===== config.mk =====
export PLATFORM = ihp-sg13g2
export DESIGN_NAME = prio_arbiter_n
export DESIGN_NICKNAME = d
export VERILOG_FILES = /design/src/rtl/prio_arbiter_n.sv
export SDC_FILE = /design/constraint.sdc
export NUM_CORES = 1
export LEC_CHECK = 0
export ABC_AREA = 0
export ABC_CLOCK_PERIOD_IN_PS = 5900
export BUFFER_PORTS_ARGS = -buffer_cell sg13g2_buf_2
export CAP_MARGIN = 15
export CORE_MARGIN = 20
export CORE_UTILIZATION = 45
export DETAILED_ROUTE_END_ITERATION = 12
export PLACE_DENSITY = 0.69
export SLEW_MARGIN = 20
export SYNTH_ARGS = -nofsm -noshare
export SYNTH_HDL_FRONTEND = slang
export SYNTH_SLANG_ARGS = --single-unit

===== constraint.sdc =====
create_clock -name clk -period 5.9 [get_ports clk]
set_input_delay 1.475 -clock clk [delete_from_list [all_inputs] [get_ports clk]]
set_output_delay 1.475 -clock clk [all_outputs]
set_load 0.1 [all_outputs]

===== src/rtl/prio_arbiter_n.sv =====
// N-input arbiter with a registered valid/ready grant (binary index and one-hot).
// Fixed-priority (highest index wins) or round-robin (descending from pointer) per arbitration.
module prio_arbiter_n #(
    parameter int N       = 8,
    parameter int RST_PTR = N - 1,
    localparam int W      = $clog2(N)
) (
    input  logic         clk,
    input  logic         rst,
    input  logic [N-1:0] req,
    input  logic         mode,
    output logic [W-1:0] grant_idx,
    output logic [N-1:0] grant_oh,
    output logic         grant_valid,
    input  logic         grant_ready,
    output logic [W-1:0] ptr_dbg
);
    localparam int WP = W + 1;

    logic           valid_r;
    logic [W-1:0]   idx_r;
    logic [N-1:0]   oh_r;
    logic [W-1:0]   ptr_r;

    logic           accept_s;
    logic           free_s;
    logic           any_s;
    logic [W-1:0]   ptr_nxt_s;
    logic [W-1:0]   fixed_idx_s;
    logic [W-1:0]   rot_hi_s;
    logic [W-1:0]   rr_idx_s;
    logic [W-1:0]   win_idx_s;
    logic [N-1:0]   win_oh_s;
    logic [2*N-1:0] dbl_s;
    logic [N-1:0]   rot_s;
    logic [WP-1:0]  shamt_s;
    logic [WP-1:0]  rr_sum_s;

    function automatic logic [W-1:0] hi_idx(input logic [N-1:0] v);
        logic [W-1:0] r;
        r = {W{1'b0}};
        for (int i = 0; i < N; i++) begin
            r = v[i] ? W'(i) : r;
        end
        return r;
    endfunction

    assign accept_s = valid_r & grant_ready;
    assign free_s   = ~valid_r | grant_ready;
    assign any_s    = |req;

    // Pointer moves to just below the accepted index, only on round-robin acceptance.
    always_comb begin
        ptr_nxt_s = ptr_r;
        if (accept_s && mode) begin
            ptr_nxt_s = (idx_r == {W{1'b0}}) ? W'(N - 1) : idx_r - W'(1);
        end else begin
            ptr_nxt_s = ptr_r;
        end
    end

    // Winner selection; the round-robin search rotates req so req[ptr] lands on the top bit,
    // then reuses the highest-set-bit search and maps the position back.
    always_comb begin
        dbl_s       = {req, req};
        shamt_s     = {1'b0, ptr_nxt_s} + WP'(1);
        rot_s       = N'(dbl_s >> shamt_s);
        rot_hi_s    = hi_idx(rot_s);
        rr_sum_s    = {1'b0, rot_hi_s} + {1'b0, ptr_nxt_s} + WP'(1);
        rr_idx_s    = (rr_sum_s >= WP'(N)) ? W'(rr_sum_s - WP'(N)) : W'(rr_sum_s);
        fixed_idx_s = hi_idx(req);
        win_idx_s   = mode ? rr_idx_s : fixed_idx_s;
        win_oh_s    = N'(1) << win_idx_s;
    end

    // Grant and pointer registers; a held grant is frozen until the slot frees up.
    always_ff @(posedge clk or posedge rst) begin
        if (rst) begin
            valid_r <= 1'b0;
            idx_r   <= {W{1'b0}};
            oh_r    <= {N{1'b0}};
            ptr_r   <= W'(RST_PTR);
        end else begin
            ptr_r <= ptr_nxt_s;
            if (free_s) begin
                valid_r <= any_s;
                idx_r   <= any_s ? win_idx_s : {W{1'b0}};
                oh_r    <= any_s ? win_oh_s : {N{1'b0}};
            end
        end
    end

    assign grant_valid = valid_r;
    assign grant_idx   = idx_r;
    assign grant_oh    = oh_r;
    assign ptr_dbg     = ptr_r;

endmodule


# Word-level counts from Yosys, hierarchy flattened
# Cells that the tools add are included.
[classes]
shift = 2
bitwise_logic = 3
add_sub_neg = 5
n_reduce_logical = 3
order_cmp = 1
mux = 20
[op_table]
columns = ["cell", "n"]
rows = [
  ["$mux W3", 13],
  ["$shr A16 B4 Y8", 1],
  ["$mux W2", 4],
  ["$mux W8", 1],
  ["$reduce_or A8 Y1", 1],
  ["$shl A1 B3 Y8 const A", 1],
  ["$sub A3 B1 Y3 const B", 2],
  ["$add A3 B1 Y4 const B", 1],
  ["$add A3 B3 Y4", 1],
  ["$add A4 B1 Y4 const B", 1],
  ["$ge A4 B4 Y1 const B", 1],
  ["$logic_not A3 Y1", 1],
  ["$mux W1", 2],
  ["$and A1 B1 Y1", 1],
  ["$logic_and A1 B1 Y1", 1],
  ["$not A1 Y1", 1],
  ["$or A1 B1 Y1", 1],
]
[totals]
out_inout_bits = 15
ff_bits = 15
elab_cells = 38
inputBits = 12

# Depth between registers and ports, before layout
# Gate-level depths: netlist (run 1).
[depth]
depth_word = 19
depth_mapped = 14
depth_no_buf = 12

# Worst setup path after synthesis (run 1)
# OpenSTA, ideal clock, no wires.
[synth_path]
kind = "in2reg"
start = "input port mode"
end = "register oh_r[0], in the netlist grant_oh[0]"
path_buffers = 2
cell_stages = 14
slack_ns = 2.673
setup_ns = 0.117
t_arrival_ns = 3.110
cell_sequence = "and3_1 > buf_8 > nor2_2 > a21oi_2 > inv_4 > mux4_1 > a221oi_1 > nand4_1 > and2_2 > mux2_1 > nand4_1 > a22oi_1 > buf_4 > a21o_1"
[synth_via]
elab_chain_len = 18
[synth_rtl]
columns = ["element", "line", "rtl"]
rows = [
  ["start: declaration", "11", "input logic mode,"],
  ["$logic_and A1 B1 Y1", "55", "if (accept_s && mode) begin"],
  ["$mux W3", "55", ""],
  ["$add A3 B1 Y4", "66", "shamt_s = {1'b0, ptr_nxt_s} + WP'(1);"],
  ["$shr A16 B4 Y8", "67", "rot_s = N'(dbl_s >> shamt_s);"],
  ["$mux W1", "43", "r = v[i] ? W'(i) : r;"],
  ["$mux W2 (2 in series)", "43", ""],
  ["$mux W3 (4 in series)", "43", ""],
  ["$add A3 B3 Y4", "69", "rr_sum_s = {1'b0, rot_hi_s} + {1'b0, ptr_nxt_s} + WP'(1);"],
  ["$add A4 B1 Y4", "69", ""],
  ["$ge A4 B4 Y1 / $sub A3 B1 Y3 (equally long branches)", "70", "rr_idx_s = (rr_sum_s >= WP'(N)) ? W'(rr_sum_s - WP'(N)) : W'(rr_sum_s);"],
  ["$mux W3", "70", ""],
  ["$mux W3 *", "72", "win_idx_s = mode ? rr_idx_s : fixed_idx_s;"],
  ["$shl A1 B3 Y8 *", "73", "win_oh_s = N'(1) << win_idx_s;"],
  ["$mux W8 *", "88", "oh_r <= any_s ? win_oh_s : {N{1'b0}};"],
  ["end signal: assignment", "81", "oh_r <= {N{1'b0}};"],
  ["end signal: assignment", "88", ""],
  ["end: declaration", "22", "logic [N-1:0] oh_r;"],
]
# Every way passes the cells marked *; elsewhere a longest branch is shown, timed or not.
# A chain may end at the register's enable or synchronous reset.

# Final worst setup path (run 1)
[layout_path]
start = "input port mode"
end = "register oh_r[2], in the netlist grant_oh[2]"
# The elaborated chain is that of the path after synthesis.

==> results.json, run 1 <==
{
  "h-tree-depth": 2,
  "min_period_ns": 3.69,
  "post-place-cells": 227,
  "rows": 19,
  "routed_wl_um": 5770,
  "synth_ff_type": "dfrbpq_1",
  "drv_fanout": 0,
  "worst_setup_path_start_kind": "input port",
  "maxSlewViolCount": 0,
  "finClkSkew_ns": 0.00626,
  "clkTransAtPathRegs_ns": 0.04,
  "cts_num_sinks": 15,
  "start_util_pct": 48.9,
  "antenna_found_initial": 0,
  "maxCapViolCount": 0,
  "tap_cells": 0,
  "clk_latency_ns": 0.19,
  "grt.overflow.total": 0,
  "yosys-top-cells-count": "nor2_1, and2_1, dfrbpq_1, nand2_1, o21ai_1",
  "power.density_nw_per_um2": 218,
  "cts_buffers": 5,
  "multiInputGateArea_um2": 1770,
  "cp.arrival_ns": 3.76,
  "grt_pass1_wl_um": 9320,
  "via_count": 1531,
  "syn_area_per_cell_um2": 13.5,
  "cts_hold_buf": 0,
  "cts_resized": 0,
  "slew_headroom_pct": 87.3,
  "dp_hpwl_um": 4550,
  "gp_congestion": 0.515,
  "cts_buffer_depth": 2,
  "dieArea_um2": 13800,
  "synthesis.area_um2": 2700,
  "core_area_um2": 5520,
  "synth_cell_type_count": 36,
  "layout-drive-gt1-share_pct": 16.7,
  "cp_max_fo": 8,
  "die_h_um": 117,
  "status": "complete, no violations",
  "viasPerCell": 6.57,
  "worstPathRequired_ns": 5.97,
  "drt_iter0_drc": 137,
  "synthTopCellsByArea": "dfrbpq_1, mux2_1, and2_1",
  "io_buffers": 26,
  "synth_nets": 212,
  "die_w_um": 117,
  "grt_max_degree": 9,
  "min_path_type": "reg2reg",
  "yosysTopAreaCell": "dfrbpq_1",
  "finalSetupTns_ns": 0,
  "n_fill_cell": 329,
  "final_hold_viol_count": 0,
  "fmax_mhz": 271,
  "leakage_uw": 0.171,
  "hold_slack_ns": 0.285,
  "rsz0062_at_grt": "no",
  "cp-end-kind": "flop",
  "cts_setup_buffers": 0,
  "fin_nets": 246,
  "ys_seq_area_share_pct": 27.3,
  "area.growth.synth_to_final_pct": 10.4,
  "seq_area_um2": 735,
  "cts_tree": "built",
  "grt.total_usage_pct": 6.04,
  "wl_per_cell_um": 24.8,
  "finalSetupViolations": 0,
  "critPathKind": "in2reg",
  "syn-instance-count": 200,
  "worst_pin_slew_ns": 0.319,
  "yosys_warnings": 1,
  "final_core_util_pct": 53.9,
  "final_antenna_net_count": 0,
  "synth_most_common_cell": "nor2_1",
  "yosysTopAreaCellShare_pct": 27.3,
  "ys_seq_elements": 15,
  "vdd_ir_drop_max_mv": 2.28,
  "period_share_pct": 62.6,
  "grt_pass1_vias": 1528,
  "n_antenna_cell": 0,
  "cts_root_buf": "buf_4",
  "drc": 0,
  "io_pins": 27,
  "drt-pass1-iter-count": 4,
  "layout.cells.non_filler": 233
}
## layer usage
layer / global-route usage (%) / up-vias / wire length [um]
Metal5: 0 / - / 0
Metal4: 0.137 / 0 / 131
Metal2: 14.5 / 713 / 2860
Metal1: - / 784 / -
Metal3: 10.1 / 34 / 2770
## cells in the final DEF (no fill, tap or decap), drive strengths merged, types with 10 or more instances in the layout
cell type,synthesis,routed
nand2,16,16
dfrbpq,15,15
and2,16,16
buf,9,41
nor2,18,18
nand3,10,10
mux2,14,14
a21oi,12,12
inv,14,15
o21ai,15,15
## report_power, final
group / internal [uW] / switching, uW / total (uW)
registers: 183 / 15.8 / 199
logic: 128 / 266 / 394
clock network: 31.5 / 25.9 / 57.6
total: 342 / 308 / 650
## per-stage QoR
stage | instance area, um^2 | setup slack [ns] | total power (uW)
2_1_floorplan | 2700 | 2.67 | 519
3_3_place_gp | 2900 | 2.09 | 591
3_5_place_dp | 2900 | 2.07 | 591
4_1_cts | 2980 | 2.26 | 649
5_1_grt | 2980 | 2.08 | 689
6_report | 2980 | 2.21 | 650
## area by class of cell
| class | count | area share [%] |
|---|---|---|
| multi-input combinational | 162 | 59.5 |
| clock buffer | 5 | 2.44 |
| sequential | 15 | 24.7 |
| inverter | 14 | 2.80 |
| timing repair buffer | 36 | 10.4 |
| clock inverter | 1 | 0.183 |
## registers in the layout, indices dropped and copies added, names as in the netlist
signal       count
ptr_dbg          3
grant_oh         8
grant_idx        3
grant_valid      1
## critical path, cell delays in order
cell and delay (ns):
buf_2 0.09, and3_1 0.25, buf_1 0.24, mux2_1 0.23
nor2_1 0.12, a221oi_1 0.19, o21ai_1 0.25, and2_2 0.20
a221oi_1 0.08, or4_1 0.18, a22oi_1 0.11, buf_1 0.19
a21o_1 0.14
## final timing paths
path	start	endpoint	slack, ns	cells past startpoint
max	mode	grant_oh[2]	2.21	13
min	grant_oh[5]	grant_oh[5]	0.28	2
max reg2reg	grant_idx[0]	grant_oh[2]	3.36	13
min reg2reg	grant_oh[5]	grant_oh[5]	0.28	2
max in group asynchronous	rst	ptr_dbg[2]	3.92	3
min in group asynchronous	rst	grant_valid	1.69	2
## kinds of logic (layout without fill, tap and decap cells)
| kind of cell | count (synthesis) | in the layout | share of synthesized area [%] |
|---|---|---|---|
| and+or+nand+nor | 97 | 97 | 32.4 |
| AOI/OAI and AO/OA | 44 | 44 | 17.4 |
| buffers and inverters | 23 | 56 | 7.07 |
| muxes | 17 | 17 | 13.7 |
| DFF | 15 | 15 | 27.3 |
| xor gates and xnor gates | 4 | 4 | 2.15 |
Power figures use the tool's default switching activity.
==> inputs of run 2 (changes only) <==
--- a/config.mk
+++ b/config.mk
@@ -6,13 +6,13 @@
 export NUM_CORES = 1
 export LEC_CHECK = 0
 export ABC_AREA = 0
-export ABC_CLOCK_PERIOD_IN_PS = 5900
+export ABC_CLOCK_PERIOD_IN_PS = 3120
 export BUFFER_PORTS_ARGS = -buffer_cell sg13g2_buf_2
 export CAP_MARGIN = 15
 export CORE_MARGIN = 20
 export CORE_UTILIZATION = 45
 export DETAILED_ROUTE_END_ITERATION = 12
-export PLACE_DENSITY = 0.69
+export PLACE_DENSITY = 0.72
 export SLEW_MARGIN = 20
 export SYNTH_ARGS = -nofsm -noshare
 export SYNTH_HDL_FRONTEND = slang
==> constraint.sdc (replaced) <==
create_clock -name clk -period 3.12 [get_ports clk]
set_input_delay 0.78 -clock clk [delete_from_list [all_inputs] [get_ports clk]]
set_output_delay 0.78 -clock clk [all_outputs]
set_load 0.1 [all_outputs]
==> run 2 against run 1 <==
Cell count up 1.3%. Critical path depth unchanged. Final area up 0.73%. Global-route usage down 0.36 points. Sequential share of layout area down 0.18 points. Die area unchanged.
==> results.json, run 2 (synthesis gave the netlist of run 1 again) <==
{
  "tap_cells": 0,
  "gp_congestion": 0.501,
  "hold_depth": 2,
  "design_area_um2": 3000,
  "power_frac_seq_pct": 30.6,
  "period_share_pct": 90.5,
  "most-common-layout-cells": "buf_2, nor2_1",
  "grt_pass1_wl_um": 9100,
  "leakage_uw": 0.168,
  "clkTransAtPathRegs_ns": 0.03,
  "grt_max_degree": 9,
  "final_hold_viol_count": 0,
  "min_path_type": "reg2reg",
  "dpl_cell_area_um2": 2920,
  "min-delay-start": "grant_oh[4]",
  "area.growth.synth_to_final_pct": 11.2,
  "drt-pass1-iter-count": 4,
  "drv_fanout": 0,
  "h-tree-depth": 2,
  "cp-end-kind": "flop",
  "cp_slowest_cell": "and3_1",
  "critPathKind": "in2reg",
  "p_comb_share_pct": 60.8,
  "clk_latency_ns": 0.19,
  "rows": 19,
  "layout-drive-gt1-share_pct": 16.5,
  "grt.total_usage_pct": 5.68,
  "maxCapViolCount": 0,
  "cp_top_family": "simple AND/OR/NAND/NOR gates",
  "worst_setup_path_start_kind": "input port",
  "grt.overflow.total": 0,
  "die_h_um": 117,
  "maxSlewViolCount": 0,
  "dp_hpwl_um": 4340,
  "mostFrequentLayoutCell": "buf_2",
  "cts_buffers": 5,
  "rsz0062_at_grt": "no",
  "reg2reg_slack_ns": 0.66,
  "finalSetupTns_ns": 0,
  "finClkSkew_ns": 0.00556,
  "die_w_um": 117,
  "io_buffers": 26,
  "start_util_pct": 48.9,
  "hold_end": "grant_oh[4]",
  "crit_chain": "buf_2 -> and3_1 -> buf_1 -> mux2_1 -> a221oi_1 -> nor4_1 -> o21ai_1 -> and2_2 -> a221oi_1 -> or4_1 -> a22oi_1 -> buf_1 -> a21o_1",
  "worst_pin_slew_ns": 0.276,
  "reg2reg_depth": 13,
  "cp.arrival_ns": 2.89,
  "hold_slack_ns": 0.285,
  "largest_reg_flops": 8,
  "r2r-end": "grant_oh[1]",
  "core_area_um2": 5520,
  "finalSetupViolations": 0,
  "dieArea_um2": 13800,
  "clkPwrFrac_pct": 8.6,
  "p_int_uw": 649,
  "status": "complete, no violations",
  "viasPerCell": 6.37,
  "slew_headroom_pct": 89.0,
  "power.density_nw_per_um2": 406,
  "drc": 0,
  "cts_tree": "built",
  "wl_per_cell_um": 22.8,
  "cts_root_buf": "buf_4",
  "cp_slowest_stage_delay_ns": 0.25,
  "antenna_found_initial": 0,
  "crit_buf_inv": 3,
  "cp_max_fo": 8,
  "n_antenna_cell": 0,
  "cts_num_sinks": 15,
  "power_switching_uw": 569,
  "fmax_mhz": 354,
  "final_antenna_net_count": 0,
  "routed_wl_um": 5380,
  "grt_pass1_vias": 1518,
  "via_count": 1504,
  "fin_nets": 249,
  "drt_iter0_drc": 101,
  "io_pins": 27,
  "cts_resized": 0,
  "worstPathRequired_ns": 3.19,
  "r2r_start": "grant_idx[0]",
  "p_sw_share_pct": 46.7,
  "cts_buffer_depth": 2,
  "min_period_ns": 2.82,
  "cts_hold_buf": 0,
  "cts_setup_buffers": 0,
  "vdd_ir_drop_max_mv": 3.98
}
run 2: changes by cell type in the layout (fill, tap and decap cells not counted):
cell | previous run | this run
buf_1 | 10 | 13
run 2: layer usage:
layer   wire length (um)  global-route usage (%)  up-vias
Metal1                 -                       -      794
Metal2              2740                    14.3      680
Metal3              2530                    9.02       30
Metal4               115                       0        0
Metal5                 0                       0        -
run 2: layout make-up:
cell class | instances | area, um^2
Sequential cell | 15 | 735
Fill cell | 331 | 2520
Inverter | 14 | 83.5
Timing Repair Buffer | 39 | 330
Clock buffer | 5 | 72.6
Multi-Input combinational cell | 162 | 1770
Clock inverter | 1 | 5.44
run 2: power groups by stage:
stage | logic, uW | registers, uW | clock network, uW
2_1_floorplan | 451 | 530 | 0
3_3_place_gp | 738 | 377 | 0
3_5_place_dp | 737 | 376 | 0
4_1_cts | 738 | 374 | 106
5_1_grt | 796 | 379 | 113
6_report | 741 | 373 | 104
run 2: worst reg2reg max path, delay by kind of cell (launching register included):
family          cells  stage delay [ns]
simple gates        5             0.75
compound gates      4             0.61
mux                 1             0.14
flops               1             0.24
buf+inv             3             0.60
run 2: how the worst max path moves through the flow:
stage | startpoint | to | slack [ns] | cells after the start
final | mode | grant_oh[1] | 0.30 | 13
after global routing | mode | grant_oh[0] | 0.12 | 13
after CTS | mode | grant_oh[1] | 0.28 | 13
after detailed placement | mode | grant_oh[2] | 0.09 | 13
after global placement | mode | grant_oh[0] | 0.1 | 13
after floorplan | mode | grant_oh[0] | 0.59 | 14
run 2: metrics by stage:
stage                     std cells  power [uW]  setup slack, ns  util (%)
after CTS                       236        1220            0.280      54.3
after detailed placement        230        1110           0.0871      52.9
after floorplan                 200         982            0.588         -
final                           236        1220            0.296      54.3
after global routing            236        1290            0.123      54.3
after global placement          230        1110           0.0961      52.9
==> inputs of run 3 (changes only) <==
==> constraint.sdc (replaced) <==
create_clock -name clk -period 3.12 [get_ports clk]
set_input_delay 0.156 -clock clk [delete_from_list [all_inputs] [get_ports clk]]
set_output_delay 0.156 -clock clk [all_outputs]
set_load 0.1 [all_outputs]
==> run 3 against run 2 <==
Combinational power is 1% lower. First-iteration DRC count fell by 45%. Total power decreased by 0.42%. Hold slack lost 0.063 ns. Die area is the same. Sequential cell count stayed put. Largest cell class unchanged. Cell count decreased by 0.42%. Fmax is 15% higher. Count of clock-buffer cells in the layout unchanged.
==> results.json, run 3 (synthesis gave the netlist of run 1 again) <==
{
  "h-tree-depth": 2,
  "routed_wl_um": 5550,
  "leakage_uw": 0.168,
  "final_antenna_net_count": 0,
  "cp.arrival_ns": 2.53,
  "fmax_mhz": 406,
  "slew_headroom_pct": 88.2,
  "die_w_um": 117,
  "grt_pass1_vias": 1548,
  "vdd_ir_drop_max_mv": 2.38,
  "dieArea_um2": 13800,
  "grt.total_usage_pct": 5.82,
  "maxCapViolCount": 0,
  "most-common-layout-cells": "buf_2, nor2_1",
  "grt.overflow.total": 0,
  "final_core_util_pct": 54.2,
  "maxSlewViolCount": 0,
  "cts_buffer_depth": 2,
  "finalSetupViolations": 0,
  "min_path_type": "in2reg",
  "rsz0062_at_grt": "no",
  "worst_setup_path_start_kind": "flop",
  "layout-drive-gt1-share_pct": 16.6,
  "final_hold_viol_count": 0,
  "cts_resized": 0,
  "grt_pass1_wl_um": 9270,
  "via_count": 1494,
  "clkTransAtPathRegs_ns": 0.04,
  "cts_tree": "built",
  "finalSetupTns_ns": 0,
  "drv_fanout": 0,
  "finClkSkew_ns": 0.00199,
  "min_period_ns": 2.46,
  "period_share_pct": 79.0,
  "io_pins": 27,
  "multiInputGateArea_um2": 1770,
  "core_area_um2": 5520,
  "cts_num_sinks": 15,
  "cts_hold_buf": 0,
  "mostFrequentLayoutCell": "buf_2",
  "viasPerCell": 6.36,
  "n_fill_cell": 339,
  "antenna_found_initial": 0,
  "gp_congestion": 0.497,
  "drt_iter0_drc": 56,
  "drc": 0,
  "fin_nets": 248,
  "cts_buffers": 5,
  "io_buffers": 26,
  "tap_cells": 0,
  "dp_hpwl_um": 4530,
  "cp-end-kind": "flop",
  "worstPathRequired_ns": 3.19,
  "largest_reg_flops": 8,
  "power.density_nw_per_um2": 406,
  "area.growth.synth_to_final_pct": 10.9,
  "wl_per_cell_um": 23.6,
  "cts_setup_buffers": 0,
  "dp_worst_setup_slack_ns": 0.618,
  "grt_max_degree": 9,
  "start_util_pct": 48.9,
  "drt-pass1-iter-count": 4,
  "seq_area_um2": 735,
  "n_antenna_cell": 0,
  "clk_latency_ns": 0.18,
  "die_h_um": 117,
  "critPathKind": "reg2reg",
  "worst_pin_slew_ns": 0.296,
  "status": "complete, no violations",
  "layout_setup_ws_ns": 0.656,
  "rows": 19,
  "cts_root_buf": "buf_4",
  "cp_max_fo": 8
}
[run 3: cell count changes in the layout (fill, tap and decap cells not counted)]
cell	previous run	this run
buf_1	13	12
[run 3: final cells by class]
cell class              count  share of cell area (%)
clock inverters             1                   0.182
clock buffers               5                    2.43
flip-flops and latches     15                    24.6
multi-input cells         162                    59.2
inverters                  14                    2.79
repair buffers             38                    10.8
[run 3: stage by stage]
step           hold slack [ns]  cells  total power (uW)  cell area, um^2
2_1_floorplan            0.342    200               982             2700
3_3_place_gp             0.273    229              1110             2910
3_5_place_dp             0.277    229              1110             2910
4_1_cts                  0.223    235              1220             2990
5_1_grt                  0.236    235              1290             2990
6_report                 0.222    235              1210             2990
[run 3: critical path: stages, from the launching register on]
cell and delay, ns:
dfrbpq_1 0.20, and3_1 0.17, buf_1 0.20, a21oi_2 0.15, inv_4 0.08, mux4_1 0.23
a221oi_1 0.19, nand4_1 0.24, and2_2 0.17, mux2_1 0.14, nand4_1 0.11, a22oi_1 0.13
buf_1 0.20, a21o_1 0.15
[run 3: per-layer routing]
layer / share of wire, % / global-route usage, % / routed length, um / up-vias
Metal4: 3.5 / 0 / 192 / 2
Metal3: 47 / 9.74 / 2600 / 37
Metal1: - / - / - / 791
Metal2: 49 / 14.0 / 2740 / 664
Metal5: 0.23 / 0 / 13 / -
[run 3: final timing paths]
kind / startpoint / endpoint / slack, ns / depth (start not counted)
hold reg to reg: grant_oh[4] / grant_oh[4] / 0.28 / 2
min in group asynchronous: rst / grant_oh[2] / 0.35 / 2
setup / recovery: grant_valid / grant_oh[0] / 0.66 / 13
max in group asynchronous: rst / grant_oh[4] / 2.49 / 3
hold / removal: grant_ready / grant_valid / 0.22 / 3
setup reg to reg: grant_valid / grant_oh[0] / 0.66 / 13
[run 3: where the power goes]
| group | internal (uW) | total, uW | switching (uW) |
|---|---|---|---|
| clock | 59.5 | 104 | 44.2 |
| combinational | 242 | 732 | 490 |
| sequential | 346 | 377 | 31.3 |
